--- config.mk ---
export PLATFORM = asap7
export DESIGN_NAME = adc_lvds_serializer
export DESIGN_NICKNAME = d
export VERILOG_FILES = /design/src/rtl/adc_lvds_serializer.sv
export SDC_FILE = /design/constraint.sdc
export NUM_CORES = 1
export LEC_CHECK = 0
export BUFFER_PORTS_ARGS = -buffer_cell BUFx2_ASAP7_75t_R
export CAP_MARGIN = 10
export CORE_UTILIZATION = 30
export CORNER = TC
export DETAILED_ROUTE_END_ITERATION = 8
export HOLD_SLACK_MARGIN = 3.0
export PLACE_DENSITY = 0.52
export SYNTH_ARGS = -nofsm -noshare
export SYNTH_HDL_FRONTEND = slang
export SYNTH_SLANG_ARGS = --single-unit
--- constraint.sdc ---
# times in ps, capacitances in fF
create_clock -name CLK -period 390 [get_ports CLK]
set_input_delay 78 -clock CLK [delete_from_list [all_inputs] [get_ports CLK]]
set_output_delay 78 -clock CLK [all_outputs]
set_load 0.5 [all_outputs]
--- src/rtl/adc_lvds_serializer.sv ---
// ADC emulator: accepts parallel samples and streams them MSB-first with frame and bit clock.
// Optional ADC_SER_RAMP_EN substitutes an incrementing ramp instead of IDLE_WORD on underrun.
module adc_lvds_serializer #(
    parameter int              WIDTH     = 12,
    parameter logic [WIDTH-1:0] IDLE_WORD = 12'hA5A,
    parameter int              CNT_W     = 16
) (
    input  logic             CLK,
    input  logic             RESET,
    input  logic             ENABLE,
    input  logic [WIDTH-1:0] DIN,
    input  logic             DVALID,
    output logic             DREADY,
    output logic             adc_fastclk,
    output logic             adc_frame,
    output logic             adcdata_p,
    output logic             BUSY,
    output logic [CNT_W-1:0] SENT_COUNT,
    output logic [CNT_W-1:0] UNDERRUN_COUNT
);

    localparam int               BC_W      = $clog2(WIDTH);
    localparam logic [BC_W-1:0]  LAST_BIT  = BC_W'(WIDTH - 1);
    localparam logic [BC_W-1:0]  HALF_BITS = BC_W'(WIDTH / 2);
    localparam logic [BC_W-1:0]  BC_ONE    = {{(BC_W-1){1'b0}}, 1'b1};
    localparam logic [CNT_W-1:0] CNT_ONE   = {{(CNT_W-1){1'b0}}, 1'b1};

    typedef enum logic {
        S_IDLE = 1'b0,
        S_RUN  = 1'b1
    } state_t;

    state_t           r_state;
    state_t           w_state_next;
    logic             r_phase;
    logic [BC_W-1:0]  r_bitcnt;
    logic [WIDTH-1:0] r_shreg;
    logic             r_data;
    logic             r_frame;
    logic             r_fastclk;
    logic [CNT_W-1:0] r_sent;
    logic [CNT_W-1:0] r_underrun;
    logic             w_word_end;
    logic             w_load;
    logic [WIDTH-1:0] w_sub_word;

    assign w_word_end = (r_state == S_RUN) && r_phase && (r_bitcnt == LAST_BIT);
    // No sample may be accepted while reset is clearing the pipeline.
    assign w_load     = !RESET && ENABLE && ((r_state == S_IDLE) || w_word_end);

    assign DREADY         = w_load;
    assign BUSY           = (r_state == S_RUN);
    assign adcdata_p      = r_data;
    assign adc_frame      = r_frame;
    assign adc_fastclk    = r_fastclk;
    assign SENT_COUNT     = r_sent;
    assign UNDERRUN_COUNT = r_underrun;

`ifdef ADC_SER_RAMP_EN
    logic [WIDTH-1:0] r_ramp;
    localparam logic [WIDTH-1:0] RAMP_ONE = {{(WIDTH-1){1'b0}}, 1'b1};

    // Ramp advances after every substituted word.
    always_ff @(posedge CLK) begin
        if (RESET) begin
            r_ramp <= {WIDTH{1'b0}};
        end else if (w_load && !DVALID) begin
            r_ramp <= r_ramp + RAMP_ONE;
        end else begin
            r_ramp <= r_ramp;
        end
    end

    assign w_sub_word = r_ramp;
`else
    assign w_sub_word = IDLE_WORD;
`endif

    // State register.
    always_ff @(posedge CLK) begin
        if (RESET) begin
            r_state <= S_IDLE;
        end else begin
            r_state <= w_state_next;
        end
    end

    // Next state: a running word always completes before returning to idle.
    always_comb begin
        w_state_next = r_state;
        case (r_state)
            S_IDLE: begin
                if (w_load) begin
                    w_state_next = S_RUN;
                end else begin
                    w_state_next = S_IDLE;
                end
            end
            S_RUN: begin
                if (w_word_end && !ENABLE) begin
                    w_state_next = S_IDLE;
                end else begin
                    w_state_next = S_RUN;
                end
            end
            default: w_state_next = S_IDLE;
        endcase
    end

    // Shift register, bit phase and bit counter.
    always_ff @(posedge CLK) begin
        if (RESET) begin
            r_phase  <= 1'b0;
            r_bitcnt <= {BC_W{1'b0}};
            r_shreg  <= {WIDTH{1'b0}};
        end else if (w_load) begin
            r_phase  <= 1'b0;
            r_bitcnt <= {BC_W{1'b0}};
            r_shreg  <= DVALID ? DIN : w_sub_word;
        end else if (r_state == S_RUN) begin
            r_phase <= ~r_phase;
            if (r_phase) begin
                r_bitcnt <= w_word_end ? {BC_W{1'b0}} : (r_bitcnt + BC_ONE);
                r_shreg  <= {r_shreg[WIDTH-2:0], 1'b0};
            end else begin
                r_bitcnt <= r_bitcnt;
                r_shreg  <= r_shreg;
            end
        end else begin
            r_phase  <= r_phase;
            r_bitcnt <= r_bitcnt;
            r_shreg  <= r_shreg;
        end
    end

    // Serial outputs lag the shift state by one cycle so each bit lasts two full cycles.
    always_ff @(posedge CLK) begin
        if (RESET) begin
            r_data    <= 1'b0;
            r_frame   <= 1'b0;
            r_fastclk <= 1'b0;
        end else if (r_state == S_RUN) begin
            r_data    <= r_shreg[WIDTH-1];
            r_frame   <= (r_bitcnt < HALF_BITS);
            r_fastclk <= r_phase;
        end else begin
            r_data    <= 1'b0;
            r_frame   <= 1'b0;
            r_fastclk <= 1'b0;
        end
    end

    // Saturating word and underrun counters; a start-up idle word is not an underrun.
    always_ff @(posedge CLK) begin
        if (RESET) begin
            r_sent     <= {CNT_W{1'b0}};
            r_underrun <= {CNT_W{1'b0}};
        end else if (w_load) begin
            r_sent <= (&r_sent) ? r_sent : (r_sent + CNT_ONE);
            if ((r_state == S_RUN) && !DVALID && !(&r_underrun)) begin
                r_underrun <= r_underrun + CNT_ONE;
            end else begin
                r_underrun <= r_underrun;
            end
        end else begin
            r_sent     <= r_sent;
            r_underrun <= r_underrun;
        end
    end

endmodule

==> impl_metrics.ini, run 1 <==
[cells_and_area]
drive_above_1_share_pct = 32.61
fill_cells = 648
multiInputGateArea_sq_um = 21.43
seq_area_sq_um = 15.45
mostFrequentLayoutCells = DFFHQNx1 (53), BUFx2 (52), INVx1 (50)
fin_cells = 455
syn_to_final_growth_pct = 14.44
final_common_cell = DFFHQNx1
nets = 387
n_antenna_cell = 0
postLayoutCellArea_sq_um = 46.79

[global_routing]
grt_pass1_vias = 2843
gr-usage-all-layers_pct = 5.647
grt_max_degree = 30
grt_overflow = 0
grt_pass1_wl_mm = 1.354

[pwr]
p_switching_uw = 70.14
peakVddDrop_mv = 1.570
leakagePower_nw = 41.35
p_sw_share_pct = 24.64
pwr-share-seq_pct = 59.2
intPower_uw = 214.5
pwr-share-clk_pct = 30.1
p_per_area_nw_per_um2 = 6085
comb_power_share_pct = 10.7

[sta]
setup_tns_ps = 0
setup_viol = 0
finalHoldViolations = 0
finClkSkew_ps = 4.471
fmax_mhz = 2700
drv_slew = 0
post-route-period-util_pct = 94.98
tightest_slew_ps = 91.69
rsz0062_at_grt = no
layout_min_cycle_time_ps = 370.4
max_slew_margin_pct = 71.35

[placed_design]
dpl_cell_area_sq_um = 45.74
port_buffers = 52
hpwl_um = 606.7
place_inst = 445
gp_congestion = 0.5306

[clock_network]
cts.sink_count = 53
path_clk_slew_ps = 30
cts_tree = built
hold_buffers = 0
cts_inserted_buffers = 5
root_buffer = BUFx4
clockBufferDepth = 2
clk_latency_ps = 60
htreeDepth = 2

[synthesis]
syn-instance-count = 321
synth_ff_type = DFFHQNx1
yosys_warnings = 1
ys_seq_elements = 53
synth_area_sq_um = 40.88
synth_nets = 337
async_flop_share_pct = 0
ys_seq_area_share_pct = 37.80
yosysTopAreaCell = DFFHQNx1
synth.area.top_cells = DFFHQNx1 (38%), OR3x1 (6.8%), INVx1 (5.3%)
avgSynthCellArea_sq_um = 0.1274
yosysTopAreaCellShare_pct = 37.80
yosysUniqueCellTypes = 33

[route]
wirelength_um = 827
drc = 0
first_pass_iters = 2
num_vias = 2973
ant_nets = 0
via_per_inst = 6.534
drt_iter0_drc = 85
drt-wirelength-per-cell_um = 1.818

[setup_path]
crit_path_end_kind = output port
crit_arrival_ps = 292
startpoint_type = flip-flop
path_class = reg -> out
path_max_fanout = 8
cp.required_ps = 312

[die]
die_w_um = 13.67
io_pins = 53
fp.dieH_um = 13.67
floorplan.initialDensity_pct = 31.05
dieArea_sq_um = 187.0
core-area_sq_um = 131.7
row_count = 42

[status]
status = finished, final reports clean

[job]
drv_cap = 0

[hold_path]
min_path_type = in -> reg
## power groups by stage
stage                     registers (mW)  logic, mW  clock network [mW]
after floorplan                    0.175     0.0250                   0
after global placement             0.176     0.0295                   0
final                              0.168     0.0306              0.0857
after detailed placement           0.176     0.0295                   0
after global routing               0.169     0.0326              0.0936
after CTS                          0.169     0.0296              0.0886
## through the flow
step                      setup WS (ps)  util (%)  total power, mW  hold WS [ps]
after floorplan                   83.69         -           0.2004         54.61
after detailed placement          51.26     34.74           0.2052         58.29
after CTS                         8.177     35.34           0.2869         37.19
after global placement            55.69     34.74           0.2053         58.07
after global routing              6.314     35.54           0.2947         36.29
final                             19.56     35.54           0.2847         37.78
## routing by layer
metal / routed length (um) / GRT usage (%) / up-vias / share of wire (%)
M1: - / - / 1216 / -
M2: 360 / 13.33 / 1606 / 44
M3: 379 / 10.57 / 124 / 46
M4: 63 / 2.285 / 27 / 7.6
M5: 22 / 1.455 / 0 / 2.7
M6: 0 / 0 / 0 / 0
M7: 0 / 0 / - / 0
## cell families (layout without fill, tap and decap cells)
family / count (synthesis) / in the layout / synth area share, %
buf+inv: 67 / 117 / 9.772
flops: 53 / 53 / 37.80
xor+xnor: 1 / 1 / 0.3923
compound gates: 74 / 74 / 23.11
simple gates: 126 / 126 / 28.92
## worst max-delay path: stages, from the launching register on
cell	delay (ps)
DFFHQNx1	62
OR4x1	59
OA31x2	43
OR2x2	33
INVx3	14
BUFx2	20
## registers in the layout, summed over array words and instances, names as in the netlist, 4 cells and up
register and flops:
SENT_COUNT 16, r_bitcnt 4, r_shreg 12, UNDERRUN_COUNT 16
## cell usage after synthesis (2+ instances only)
cell      instances
AND2x2            5
AND4x1            2
NAND2x1          16
OAI21x1          12
BUFx2             9
AO32x1            7
OR2x2             7
OR4x1            16
AND3x2            5
AO21x1           10
DFFHQNx1         53
INVx1            50
OR3x1            32
AO31x2            5
AOI211x1          7
OR5x1             3
AOI21x1           6
OA21x2            7
OA211x2          18
BUFx6f            5
AND3x1           15
NOR2x1           20
## final cells by class
type	count	area share, %
Clock buffer	6	1.527
Clock inverter	1	0.1558
Inverter	51	4.830
Multi-Input combinational cell	201	45.81
Sequential cell	53	33.03
Tap cell	84	5.235
Timing Repair Buffer	59	9.411
## path summary, 6_finish.rpt
check | startpoint | to | slack (ps) | cells past startpoint
worst min register to register | r_shreg[7] | r_shreg[7] | 58 | 1
worst max register to register | UNDERRUN_COUNT[3] | UNDERRUN_COUNT[9] | 47 | 5
worst min-delay path | RESET | UNDERRUN_COUNT[15] | 38 | 2
worst max-delay path | r_phase | DREADY | 20 | 5
## repair_timing
action / CTS / global route
setup buffers: 0 / 3
setup endpoints to repair: 0 / 1
hold endpoints to repair: 0 / 0
gates resized for setup: 0 / 0
Power figures use the tool's default switching activity.
==> run 2, diff against run 1 <==
CTS_BUF_LIST = BUFx4_ASAP7_75t_R BUFx8_ASAP7_75t_R   (was default)
==> run 2 against run 1 <==
  * Sequential cell count unchanged
  * Power fell by 3.5%
  * Sequential share of layout area up 0.10 points
  * Wire length is 0.12% lower
  * Setup slack about the same
  * Utilization down 0.11 points
  * Global-route usage stayed put
  * Largest power group unchanged
==> impl_metrics.ini, run 2 (synthesized netlist as in run 1, its figures left out) <==
[clock_network]
cts_inserted_buffers = 5
path_clk_slew_ps = 30
root_buffer = BUFx4
hold_buffers = 0
clk_latency_ps = 60
cts_tree = built
clockBufferDepth = 2
cts.sink_count = 53
htreeDepth = 2

[die]
floorplan.initialDensity_pct = 31.05
io_pins = 53
row_count = 42
core-area_sq_um = 131.7
dieArea_sq_um = 187.0
fp.dieH_um = 13.67
die_w_um = 13.67

[setup_path]
cp.required_ps = 312
crit_path_end_kind = output port
startpoint_type = flip-flop
worst-path-buf-inv = 2
crit_arrival_ps = 292
path_max_fanout = 8
critPathMaxStageDelay_ps = 62
path_cells = OR4x1 > OA31x2 > OR2x2 > INVx3 > BUFx2
path_class = reg -> out
crit_family = simple AND/OR/NAND/NOR gates
cpMaxStageDelayCell = DFFHQNx1

[route]
drt-wirelength-per-cell_um = 1.815
wirelength_um = 826
num_vias = 2977
first_pass_iters = 2
via_per_inst = 6.543
drt_iter0_drc = 74
drc = 0
ant_nets = 0

[status]
status = finished, final reports clean

[global_routing]
grt_pass1_vias = 2843
grt_overflow = 0
grt_pass1_wl_mm = 1.354
grt_max_degree = 30
gr-usage-all-layers_pct = 5.647

[cells_and_area]
nets = 387
drive_above_1_share_pct = 32.61
seq_area_sq_um = 15.45
mostFrequentLayoutCells = DFFHQNx1 (53), BUFx2 (52), INVx1 (50)
final_common_cell = DFFHQNx1
multiInputGateArea_sq_um = 21.43
fill_cells = 650
n_antenna_cell = 0
syn_to_final_growth_pct = 14.09
postLayoutCellArea_sq_um = 46.64

[sta]
setup_tns_ps = 0
max_slew_margin_pct = 71.35
setup_viol = 0
rsz0062_at_grt = no
finalHoldViolations = 0
layout_min_cycle_time_ps = 370.4
finClkSkew_ps = 4.472
fmax_mhz = 2700
drv_slew = 0
tightest_slew_ps = 91.69
post-route-period-util_pct = 94.98

[placed_design]
port_buffers = 52
hpwl_um = 606.7
dpl_cell_area_sq_um = 45.74
gp_congestion = 0.5306

[pwr]
p_total_uw = 274.7
leakagePower_nw = 41.10
p_per_area_nw_per_um2 = 5889
peakVddDrop_mv = 1.568

[job]
drv_cap = 0

[hold_path]
min_path_type = in -> reg
[run 2: cell types whose count changed in the layout (fill, tap and decap cells not counted), sizes merged]
cell and delta:
INV +1, BUF -1
[run 2: metrics by stage]
step	hold WS, ps	utilization [%]	setup slack [ps]	instances
floorplan	54.61	-	83.69	321
global placement	58.07	34.74	55.69	445
detailed placement	58.29	34.74	51.26	445
CTS	37.27	35.23	8.177	452
global route	36.40	35.43	6.314	455
finish	37.79	35.43	19.56	455
[run 2: cell type report]
type,count,share of cell area [%]
flip-flops and latches,53,33.14
inverters,51,4.845
well taps,84,5.252
clock buffers,5,1.094
repair buffers,59,9.440
clock inverters,2,0.2813
multi-input cells,201,45.95
[run 2: timing repair]
| item | CTS | global route |
|---|---|---|
| setup buffers | 0 | 3 |
| resized for setup | 0 | 0 |
| endpoints found under the hold margin | 0 | 0 |
| setup endpoints to repair | 0 | 1 |
[run 2: path summary, 6_finish.rpt]
check | startpoint | depth (start not counted) | slack (ps) | to
worst max-delay path | r_phase | 5 | 20 | DREADY
worst max register to register | UNDERRUN_COUNT[3] | 5 | 48 | UNDERRUN_COUNT[9]
worst min register to register | r_shreg[7] | 1 | 58 | r_shreg[7]
worst min-delay path | RESET | 2 | 38 | UNDERRUN_COUNT[15]
[run 2: layer usage]
layer | routed length [um] | GRT usage, % | up-vias
M7 | 0 | 0 | -
M6 | 0 | 0 | 0
M5 | 22 | 1.455 | 0
M4 | 63 | 2.285 | 27
M3 | 380 | 10.57 | 122
M2 | 360 | 13.33 | 1612
M1 | - | - | 1216
[run 2: worst reg2reg max path, stage delays in order (launching register included)]
cell and delay, ps:
DFFHQNx1 73, OR4x1 55, OR4x1 72, OR3x1 71, AO21x1 34, OA211x2 35
[run 2: where the power goes]
group	leakage [nW]	total, mW	switching [mW]	internal [mW]
logic	28.7	0.0306	0.0169	0.0137
clock network	0.725	0.0757	0.0504	0.0252
registers	11.7	0.168	0.00284	0.166
total	41.1	0.275	0.0701	0.205
==> run 3, diff against run 2 <==
PLACE_DENSITY = 0.62   (was 0.52)
==> run 3 against run 2 <==
  * Sequential share of layout area is 0.052 points lower
  * Count of clock-buffer cells in the layout is 1 higher
  * Worst hold slack worse by 0.23 ps
  * Global-route usage is 0.18 points lower
  * Maximum frequency is 2.4% lower
  * Sequential cell count stayed put
  * Die area stayed put
==> impl_metrics.ini, run 3 (synthesized netlist as in run 1, its figures left out) <==
[status]
status = finished, final reports clean

[setup_path]
worst-path-buf-inv = 2
reg2reg_setup_slack_ps = 50
crit_path_end_kind = output port
critPathMaxStageDelay_ps = 70
cpMaxStageDelayCell = DFFHQNx1
startpoint_type = flip-flop
path_class = reg -> out
cp.required_ps = 312
r2r_cells = 5
crit_arrival_ps = 301
path_cells = OR4x2 > OA31x2 > OR2x2 > INVx3 > BUFx2
rr_startpoint = UNDERRUN_COUNT[3]
rr_endpoint = UNDERRUN_COUNT[0]
path_max_fanout = 8
crit_family = simple AND/OR/NAND/NOR gates

[global_routing]
gr-usage-all-layers_pct = 5.472
grt_pass1_wl_mm = 1.311
grt_max_degree = 30
grt_overflow = 0
grt_pass1_vias = 2765

[clock_network]
clk_latency_ps = 60
cts_inserted_buffers = 5
hold_buffers = 0
cts_tree = built
htreeDepth = 2
cts.sink_count = 53
root_buffer = BUFx4
path_clk_slew_ps = 30
clockBufferDepth = 2

[sta]
finalHoldViolations = 0
layout_min_cycle_time_ps = 379.5
max_slew_margin_pct = 72.91
drv_slew = 0
layout_setup_ws_ps = 10.53
setup_tns_ps = 0
finClkSkew_ps = 3.813
tightest_slew_ps = 86.70
fmax_mhz = 2635
post-route-period-util_pct = 97.30
setup_viol = 0

[hold_path]
min_from = RESET
min_to = UNDERRUN_COUNT[6]
min_path_cells = 2
min_path_type = in -> reg

[die]
core-area_sq_um = 131.7
row_count = 42
fp.dieH_um = 13.67
dieArea_sq_um = 187.0
floorplan.initialDensity_pct = 31.05
die_w_um = 13.67
io_pins = 53

[cells_and_area]
nets = 386
final_common_cell = DFFHQNx1
n_antenna_cell = 0
drive_above_1_share_pct = 32.88
fill_cells = 627
mostFrequentLayoutCells = DFFHQNx1 (53), BUFx2 (52), INVx1 (50)
syn_to_final_growth_pct = 14.27
finalCoreUtilization_pct = 35.48

[placed_design]
hpwl_um = 605.4
port_buffers = 52
gp_congestion = 0.5415
dpl_worst_slack_ps = 53.37

[pwr]
leakagePower_nw = 41.14
peakVddDrop_mv = 1.797
p_per_area_nw_per_um2 = 6066

[route]
routed-wl-m3_um = 381
wl_m2_um = 342
m4_length_um = 73
via_per_inst = 6.635
drc = 0
drt_iter0_drc = 63
drt-wirelength-per-cell_um = 1.800
ant_nets = 0
first_pass_iters = 4
wirelength_um = 819
num_vias = 3019

[job]
drv_cap = 0
-- run 3: report_power, final --
part           internal, mW  total (mW)  leakage, nW  switching [mW]
registers             0.166       0.169         11.7         0.00299
logic                0.0137      0.0304         28.6          0.0167
clock network        0.0305      0.0845        0.921          0.0540
total                 0.210       0.283         41.1          0.0737
-- run 3: what timing repair did --
| action | 4_1_cts | 5_1_grt |
|---|---|---|
| gates resized for setup | 0 | 1 |
| endpoints found under the setup margin | 0 | 1 |
| setup buffers | 0 | 2 |
-- run 3: layout make-up --
| cell class | instances | area [sq um] | share of cell area (%) |
|---|---|---|---|
| multi-input combinational | 201 | 21.45 | 45.91 |
| sequential | 53 | 15.45 | 33.08 |
| timing repair buffer | 58 | 4.316 | 9.238 |
| tap | 84 | 2.449 | 5.243 |
| inverter | 51 | 2.260 | 4.838 |
| clock buffer | 6 | 0.6124 | 1.311 |
| clock inverter | 2 | 0.1750 | 0.3745 |
-- run 3: how the worst max path moves through the flow --
stage / from / to / slack [ps] / depth (start not counted)
after floorplan: SENT_COUNT[1] / SENT_COUNT[2] / 84 / 6
after global placement: UNDERRUN_COUNT[3] / UNDERRUN_COUNT[7] / 58 / 5
after detailed placement: UNDERRUN_COUNT[3] / UNDERRUN_COUNT[7] / 53 / 5
after CTS: r_phase / DREADY / 10 / 5
after global routing: r_bitcnt[1] / DREADY / -0.6 / 5
final: r_bitcnt[1] / DREADY / 11 / 5
-- run 3: metal layers --
metal	track usage, %	share of wire [%]
M7	0	0
M6	0	0
M5	1.364	2.8
M4	2.350	8.9
M3	10.32	47
M2	12.75	42
-- run 3: through the flow --
stage | hold WS (ps) | total power [mW] | area [sq um] | cells
floorplan | 54.61 | 0.2004 | 40.88 | 321
global placement | 57.73 | 0.2051 | 45.74 | 445
detailed placement | 57.14 | 0.2051 | 45.74 | 445
CTS | 37.07 | 0.2841 | 46.52 | 453
global route | 38.14 | 0.2916 | 46.71 | 455
finish | 37.56 | 0.2834 | 46.71 | 455
